===== src/rtl/req_index_encoder8.sv =====
// Sticky request collector that hands out one pending index at a time on a valid/ready port.
// Define REQ_RR_ARB_EN for round-robin arbitration; otherwise the highest pending index wins.
module req_index_encoder8 #(
    parameter int REQ_W = 8,
    parameter int IDX_W = 3
) (
    input  logic             clk,
    input  logic             rst,
    input  logic [REQ_W-1:0] req,
    output logic [IDX_W-1:0] out_idx,
    output logic             out_valid,
    input  logic             out_ready,
    output logic [REQ_W-1:0] pending,
    output logic [IDX_W:0]   pend_cnt,
    output logic             ovf
);

    logic [REQ_W-1:0] pending_q;
    logic [REQ_W-1:0] pending_d;
    logic [IDX_W:0]   pendCnt_q;
    logic [IDX_W:0]   pendCnt_d;
    logic [IDX_W-1:0] outIdx_q;
    logic             outValid_q;
    logic             ovf_q;
    logic             ovf_d;
    logic [IDX_W-1:0] sel;
    logic [REQ_W-1:0] loadMask;
    logic             load;
    logic             hs;

`ifdef REQ_RR_ARB_EN
    logic [IDX_W-1:0] ptr_q;
    logic [IDX_W-1:0] cand;
    logic             found;

    // Walk forward from the slot after the last winner; k=REQ_W wraps back onto ptr itself.
    always_comb begin
        sel   = '0;
        cand  = '0;
        found = 1'b0;
        for (int k = 1; k <= REQ_W; k++) begin
            cand = ptr_q + IDX_W'(k);
            if (!found && pending_q[cand]) begin
                sel   = cand;
                found = 1'b1;
            end
        end
    end

    always_ff @(posedge clk) begin
        if (rst) begin
            ptr_q <= '1;
        end else if (load) begin
            ptr_q <= sel;
        end
    end
`else
    always_comb begin
        sel = '0;
        for (int i = 0; i < REQ_W; i++) begin
            if (pending_q[i]) begin
                sel = IDX_W'(i);
            end
        end
    end
`endif

    assign hs   = outValid_q & out_ready;
    assign load = (!outValid_q | out_ready) & (|pending_q);

    // A strobe on the bit being loaded this cycle re-arms it rather than counting as overflow.
    always_comb begin
        loadMask = '0;
        if (load) begin
            loadMask[sel] = 1'b1;
        end
        pending_d = (pending_q & ~loadMask) | req;
        ovf_d     = ovf_q | (|(req & pending_q & ~loadMask));
        pendCnt_d = (IDX_W+1)'($countones(pending_d));
    end

    always_ff @(posedge clk) begin
        if (rst) begin
            pending_q  <= '0;
            pendCnt_q  <= '0;
            ovf_q      <= 1'b0;
            outIdx_q   <= '0;
            outValid_q <= 1'b0;
        end else begin
            pending_q <= pending_d;
            pendCnt_q <= pendCnt_d;
            ovf_q     <= ovf_d;
            if (load) begin
                outIdx_q   <= sel;
                outValid_q <= 1'b1;
            end else if (hs) begin
                outValid_q <= 1'b0;
            end
        end
    end

    assign out_idx   = outIdx_q;
    assign out_valid = outValid_q;
    assign pending   = pending_q;
    assign pend_cnt  = pendCnt_q;
    assign ovf       = ovf_q;

endmodule


===== config.mk =====
export PLATFORM = asap7
export DESIGN_NAME = req_index_encoder8
export DESIGN_NICKNAME = d
export VERILOG_FILES = /design/src/rtl/req_index_encoder8.sv
export SDC_FILE = /design/constraint.sdc
export NUM_CORES = 1
export LEC_CHECK = 0
export CORE_UTILIZATION = 42
export CORNER = TC
export DETAILED_ROUTE_END_ITERATION = 10
export DONT_BUFFER_PORTS = 1
export GPL_TIMING_DRIVEN = 0
export PLACE_DENSITY_LB_ADDON = 0.05
export SYNTH_ARGS = -nofsm -noshare
export SYNTH_HDL_FRONTEND = slang
export SYNTH_SLANG_ARGS = --single-unit

===== constraint.sdc =====
# times in ps, capacitances in fF
create_clock -name clk -period 730 [get_ports clk]
set_clock_uncertainty 10 [all_clocks]
set_input_delay 36.5 -clock clk [delete_from_list [all_inputs] [get_ports clk]]
set_output_delay 36.5 -clock clk [all_outputs]
set_load 3 [all_outputs]

# Word-level counts from Yosys, hierarchy flattened
# Cells that the tools add are included.
# classes
n_addsub,7
n_mul,0
div,0
n_lt_le_gt_ge,2
eq_ne,0
shifts,0
muxes,12
n_bitwise,9
n_reduce_logical,5
# ops
operator,n
$and 8x8->8,3
$reduce_or 8->1,2
$mux 3,5
$add 1x1->2,4
$mux 8,1
$not 8->8,1
$or 8x8->8,1
$add 2x2->3,2
$add 3x3->4,1
$lt 3x4->1 const B,1
$mux 1,4
$demux 1 s3,1
$ge 3x1->1 const B,1
$and 1x1->1,2
$mux 2,1
$or 1x1->1,2
$reduce_bool 2->1,1
$logic_and 1x1->1,1
$logic_not 1->1,1
# word_totals
register_bits,17
latch_bits,0
ramBits,0
rom_bits,0
input_bits,11
out_inout_bits,17
wordCells,40
memories,0

# Depth between registers and ports, before layout
# Gate-level depths: netlist (run 1).
# depth
ltp_word,18
mapped_depth,17
mapped_depth_nobuf,16

# Worst setup path after synthesis (run 1)
# OpenSTA, ideal clock, no wires.
# synth_path
path_type,register to register
from,"register pending_q[5], in the netlist pending[5]"
to,"register pendCnt_q[3], in the netlist pend_cnt[3]"
setup_time_ps,16.5
t_arrival_ps,568.6
required_ps,703.5
path_slack_ps,135.0
path_stages_with_launch,18
path_buffers,1
synth_period_minus_slack_ps,595.0
path_cell_list,DFFHQNx1 > BUFx6f > AND4x2 > OA21x2 > AND2x2 > AOI21x1 > OR2x2 > FAx1 > INVx1 > FAx1 > INVx1 > FAx1 > INVx1 > FAx1 > OR3x1 > OA21x2 > OR4x1 > INVx2
# synth_between
elab_chain_cells,14
elab_cells_between_ends,21
cone_classes,add/sub (7); order compare (2); mux (6); bitwise (4); reduce/logical (2)
# synth_lines
element,line,text
from (decl),18,logic [REQ_W-1:0] pending_q;
from (signal assigned),90,pending_q <= pending_d;
$mux 3 (3 in series),61,if (pending_q[i]) begin
$lt 3x4->1 (not written as such) / $ge 3x1->1 (equally long branches),75,loadMask[sel] = 1'b1;
$logic_and 1x1->1 (not written as such),75,
$mux 1 (not written as such),75,
$demux 1 s3,75,
$mux 8 (*),74,if (load) begin
$not 8->8 (*),77,pending_d = (pending_q & ~loadMask) | req;
$and 8x8->8 (*),77,
$or 8x8->8 (*),77,
via pending_d[1],19,logic [REQ_W-1:0] pending_d;
$add 1x1->2 (not written as such) (*),79,pendCnt_d = (IDX_W+1)'($countones(pending_d));
$add 2x2->3 (not written as such) (*),79,
$add 3x3->4 (not written as such) (*),79,
to (signal assigned),91,pendCnt_q <= pendCnt_d;
to (decl),20,logic [IDX_W:0] pendCnt_q;
# Mark *: on every way through the listed nets, which the timed path passes. The rest lies on a longest branch.
# A chain may end at the register's enable or synchronous reset.

# Worst setup path after layout (run 1)
# Ends and elaborated chain as after synthesis.

==> results of run 1 <==
## cell usage in the layout, fill, tap and decap left out, types with 4 or more instances in the layout
master / instances
DFFHQNx1: 17
AOI21x1: 5
OR2x2: 4
FAx1: 4
BUFx2: 11
NAND2x1: 8
INVx1: 26
OA21x2: 9
AND2x2: 10
OR3x1: 7
## tightest hold or removal path, stage by stage
cell     delay (ps)
INVx1             7
NAND2x1          12
AND2x2           20
## synthesized netlist by cell type, types with 2 or more instances
cell	instances
AND2x2	10
NAND2x1	8
OA21x2	9
NOR2x1	3
OA211x2	2
AND4x1	2
INVx1	26
INVx2	2
OAI21x1	3
OR3x1	7
OR2x2	4
AOI21x1	5
AND2x4	2
DFFHQNx1	17
AO21x1	3
FAx1	4
AND3x1	2
BUFx2	2
## path summary, 6_finish.rpt
check,endpoint,slack (ps),cells past startpoint
setup / recovery,pend_cnt[3]$_SDFF_PP0_,92,17
hold / removal,pending[3]$_SDFF_PP0_,4,3
setup reg to reg,pend_cnt[3]$_SDFF_PP0_,92,17
hold reg to reg,out_idx[1]$_SDFFE_PP0P_,48,1
## cells by family after synthesis
| family | synth area share, % |
|---|---|
| AOI/OAI and AO/OA | 18.8 |
| and+or+nand+nor | 28.5 |
| DFF | 34.9 |
| adders and majority gates | 5.74 |
| xor gates and xnor gates | 1.23 |
| buffers and inverters | 10.9 |
## layout make-up
| type | count | area [µm²] | area share (%) |
|---|---|---|---|
| plain buffers | 3 | 0.292 | 1.81 |
| clock buffers | 4 | 0.292 | 1.81 |
| inverters | 28 | 1.25 | 7.79 |
| multi-input cells | 72 | 7.71 | 47.9 |
| flip-flops and latches | 17 | 4.96 | 30.8 |
| well taps | 42 | 1.22 | 7.61 |
| repair buffers | 5 | 0.365 | 2.26 |
## routing by layer
| metal | wire [µm] | share of wire [%] | track usage (%) |
|---|---|---|---|
| M5 | 13 | 5.2 | 2.02 |
| M6 | 0 | 0 | 0 |
| M4 | 25 | 10 | 2.50 |
| M2 | 95 | 38 | 11.0 |
| M7 | 0 | 0 | 0 |
| M3 | 116 | 46 | 10.5 |
## flip-flops by register name (all words and copies together), names as in the netlist
signal and cells:
out_valid 1, pending 8, pend_cnt 4, out_idx 3, ovf 1
## power breakdown
part	internal (mW)	switching, mW	total [mW]
Combinational	0.0136	0.0180	0.0315
Clock	0.00560	0.00875	0.0144
Sequential	0.0324	0.00218	0.0346
Total	0.0516	0.0289	0.0805
## through the flow
stage               hold slack, ps  utilization [%]  area [µm²]  worst slack [ps]
floorplan                     33.4                -        14.2               135
global placement              36.0             47.1        15.4              97.0
detailed placement            35.6             47.1        15.4              94.7
CTS                         0.0400             48.9        16.0              91.5
global route                  4.71             49.1        16.1              62.4
finish                        4.22             49.1        16.1              91.8
==> flow_metrics.tcl, run 1 <==
set metrics [dict create \
    wl_per_cell_um 1.47 \
    drive_gt1_share_pct 34.1 \
    post_synth_num_cell_types 27 \
    crit_path_cell_trace "BUFx6f > AND4x2 > OA21x2 > AND2x2 > AOI21x1 > OR2x2 > FAx1 > INVx1 > FAx1 > INVx1 > FAx1 > INVx1 > FAx1 > OR3x1 > OA21x2 > OR4x1 > INVx2" \
    ys_seq_area_share_pct 34.9 \
    netlist.top_cell.by_area "DFFHQNx1" \
    setup_violations 0 \
    cts_resized 0 \
    syn_area_um2 14.2 \
    cp-end-kind "flop" \
    outcome "finished clean" \
    yosysWarnings 1 \
    gp_congestion 0.477 \
    crit_fanout 6 \
    dpl.hpwl_um 213 \
    rsz0062_at_grt "no" \
    synth_top_flop_cell "DFFHQNx1" \
    synth_seq_cells 17 \
    grt_max_degree 11 \
    cts_tree "built" \
    synthCells 120 \
    p_per_area_nw_per_um2 5000 \
    final_cell_count_no_fill 171 \
    tns_ps 0 \
    cts_inserted_buffers 3 \
    antenna_cells 0 \
    max_slew_margin_pct 59.8 \
    die_y_um 7.82 \
    grtUsageTotal_pct 5.31 \
    grt-ovfl-total 0 \
    hold_violations 0 \
    nets 145 \
    nFillCells 171 \
    worstMarginPinSlew_ps 129 \
    path_delay_family "adder cells" \
    h-tree-depth 1 \
    initial_core_util_pct 43.4 \
    grt_pass1_wl_um 393 \
    vias_per_cell 5.71 \
    rows 21 \
    cp-start-kind "flop" \
    wirelength_um 251 \
    slew_viol_final 0 \
    grt_pass1_vias 914 \
    clk_latency_ps 44 \
    r2r_start "pending[5]$_SDFF_PP0_" \
    period_share_pct 87.4 \
    io_buffer_count 0 \
    cp_slowest_cell "FAx1" \
    synthesis.nets 135 \
    drtIter0Drc 11 \
    cts_setup_buffers 0 \
    drv_cap 0 \
    arrival_ps 662 \
    cts_buffer_depth 2 \
    peakVddDrop_mv 2.50 \
    die-area_um2 61.1 \
    drc_errors 0 \
    hold_path.class "in -> reg" \
    dr.pass1.iters 2 \
    cpPeakStageDelay_ps 79 \
    cp.required_ps 754 \
    cts-root-buf "BUFx2" \
    cts.sinks 17 \
    cpMostUsedCell "FAx1" \
    fmax_mhz 1570 \
    ys_top_cells_by_area "DFFHQNx1 (35%), INVx1 (8.0%), OA21x2 (6.5%)" \
    syn_to_final_growth_pct 13.2 \
    total_power_mw 0.0805 \
    cts.clk_slew.worst_paths_ps 31 \
    fin_crit_ps 638 \
    ios 28 \
    via_count 976 \
    p_leak_nw 11.5 \
    die_w_um 7.82 \
    crit_start "pending[5]$_SDFF_PP0_" \
    cts_hold_buffers 4 \
    crit_type "reg -> reg" \
    avgSynthCellArea_um2 0.118 \
    hp-start "req[3]" \
    crit_buf_inv 5 \
    yosysTopAreaCellShare_pct 34.9 \
    ys_async_sr_fraction_pct 0 \
    drt.antenna.violating_nets 0 \
    core_um2 32.8 \
    place_inst 162 \
]
Note: power is estimated with default switching activity, not from simulation.
==> inputs of run 2 (changes only) <==
==> constraint.sdc (replaced) <==
# times in ps, capacitances in fF
create_clock -name clk -period 730 [get_ports clk]
set_clock_uncertainty 10 [all_clocks]
set_input_delay 109.5 -clock clk [delete_from_list [all_inputs] [get_ports clk]]
set_output_delay 109.5 -clock clk [all_outputs]
set_load 3 [all_outputs]
==> run 2 against run 1 <==
Compared with the run above: wire length fell by 2.0%; largest cell class unchanged; sequential share of layout area grew 0.71 points; hold slack improved by 44 ps; sequential power barely moved; global-route usage about the same; setup slack better by 0.35 ps; combinational power decreased by 2%; via count fell by 3.9%; maximum frequency about the same; first-iteration DRC count stayed put.
==> flow_metrics.tcl, run 2 (synthesis gave the netlist of run 1 again) <==
set metrics [dict create \
    dr.pass1.iters 3 \
    placed_cell_area_um2 15.4 \
    io_buffer_count 0 \
    grt_max_degree 11 \
    gp_congestion 0.477 \
    m3_usage_pct 10.5 \
    layout_common_cells "INVx1 (26), DFFHQNx1 (17), AND2x2 (10), OA21x2 (9), NAND2x1 (8)" \
    max_slew_margin_pct 59.8 \
    die-area_um2 61.1 \
    rsz0062_at_grt "no" \
    cp-start-kind "flop" \
    core_um2 32.8 \
    antenna_cells 0 \
    cp.required_ps 754 \
    arrival_ps 662 \
    pre_cts_ws_ps 94.7 \
    initial_core_util_pct 43.4 \
    multi_input_area_um2 7.71 \
    cts.clk_slew.worst_paths_ps 30 \
    nets 140 \
    reg2reg_slack_ps 92 \
    ff2ff_path_depth 17 \
    cp-end-kind "flop" \
    p_per_area_nw_per_um2 5070 \
    hold_violations 0 \
    crit_start "pending[5]$_SDFF_PP0_" \
    fin_ws_ps 92.1 \
    slew_viol_final 0 \
    crit_path_cell_trace "BUFx6f > AND4x2 > OA21x2 > AND2x2 > AOI21x1 > OR2x2 > FAx1 > INVx1 > FAx1 > INVx1 > FAx1 > INVx1 > FAx1 > OR3x1 > OA21x2 > OR4x1 > INVx2" \
    clk_latency_ps 44 \
    cts.sinks 17 \
    drv_cap 0 \
    grt_pass1_wl_um 391 \
    drtIter0Drc 11 \
    drive_gt1_share_pct 31.5 \
    grt_pass1_vias 898 \
    tns_ps 0 \
    cp_slowest_cell "FAx1" \
    via_count 938 \
    cts_setup_buffers 0 \
    vias_per_cell 5.65 \
    globalRoutem2Util_pct 11.0 \
    use_m4_pct 2.50 \
    rows 21 \
    cts_hold_buffers 0 \
    cpMostUsedCell "FAx1" \
    outcome "finished clean" \
    wl_per_cell_um 1.48 \
    r2r_start "pending[5]$_SDFF_PP0_" \
    grtUsageTotal_pct 5.30 \
    drt.antenna.violating_nets 0 \
    wirelength_um 246 \
    grt-ovfl-total 0 \
    ios 28 \
    endpoint "pend_cnt[3]$_SDFF_PP0_" \
    worstMarginPinSlew_ps 129 \
    peakVddDrop_mv 2.39 \
    die_y_um 7.82 \
    fin_util_pct 48.0 \
    crit_type "reg -> reg" \
    final_common_cell "INVx1" \
    period_share_pct 87.4 \
    crit_fanout 6 \
    setup_violations 0 \
    largest_reg_flops 8 \
    r2r_end "pend_cnt[3]$_SDFF_PP0_" \
    cts_buffer_depth 2 \
    cts-root-buf "BUFx2" \
    syn_to_final_growth_pct 10.7 \
    hold_path.class "reg -> reg" \
    design_area_um2 15.7 \
    die_w_um 7.82 \
    area.sequential_um2 4.96 \
    cts_inserted_buffers 3 \
    nFillCells 172 \
    cts_resized 0 \
    h-tree-depth 1 \
    drc_errors 0 \
    busiest_layer "M2" \
    cpPeakStageDelay_ps 78 \
    p_leak_nw 11.2 \
    cts_tree "built" \
    fin_crit_ps 638 \
    dpl.hpwl_um 213 \
    fmax_mhz 1570 \
]
[run 2: how the worst min path moves through the flow]
stage,from,cells after the start,end
floorplan,out_idx[1]$_SDFFE_PP0P_,1,out_idx[1]$_SDFFE_PP0P_
global placement,out_idx[1]$_SDFFE_PP0P_,1,out_idx[1]$_SDFFE_PP0P_
detailed placement,out_idx[1]$_SDFFE_PP0P_,1,out_idx[1]$_SDFFE_PP0P_
CTS,out_idx[1]$_SDFFE_PP0P_,1,out_idx[1]$_SDFFE_PP0P_
global route,out_idx[1]$_SDFFE_PP0P_,1,out_idx[1]$_SDFFE_PP0P_
finish,out_idx[1]$_SDFFE_PP0P_,1,out_idx[1]$_SDFFE_PP0P_
[run 2: final cells by class]
| cell class | count | share of cell area (%) |
|---|---|---|
| multi-input cells | 72 | 49.0 |
| flip-flops and latches | 17 | 31.5 |
| inverters | 28 | 7.97 |
| well taps | 42 | 7.78 |
| clock buffers | 4 | 1.85 |
| plain buffers | 3 | 1.85 |
[run 2: worst max-delay path, delay by kind of cell, from the launching register on]
kind                       cells  cell delay, ps
DFF                            1              58
AOI/OAI and AO/OA              3              77
and+or+nand+nor                5             184
adders and majority gates      4             211
buffers and inverters          5              85
[run 2: metal layers]
metal | vias up | wire length [µm] | share of wire [%]
M2 | 491 | 94 | 38
M1 | 377 | - | -
M6 | 0 | 0 | 0
M5 | 0 | 15 | 6.1
M3 | 53 | 113 | 46
M4 | 17 | 24 | 9.8
M7 | - | 0 | 0
[run 2: per-stage QoR]
| stage | instances | hold slack (ps) | power (mW) |
|---|---|---|---|
| floorplan | 120 | 46.5 | 0.0644 |
| global placement | 162 | 48.5 | 0.0668 |
| detailed placement | 162 | 48.7 | 0.0669 |
| CTS | 166 | 48.5 | 0.0805 |
| global route | 166 | 49.9 | 0.0826 |
| finish | 166 | 47.8 | 0.0798 |
[run 2: report_power, final]
group	internal, mW	switching [mW]	total [mW]
combinational	0.0131	0.0177	0.0308
clock	0.00560	0.00875	0.0143
sequential	0.0324	0.00219	0.0346
total	0.0511	0.0287	0.0798
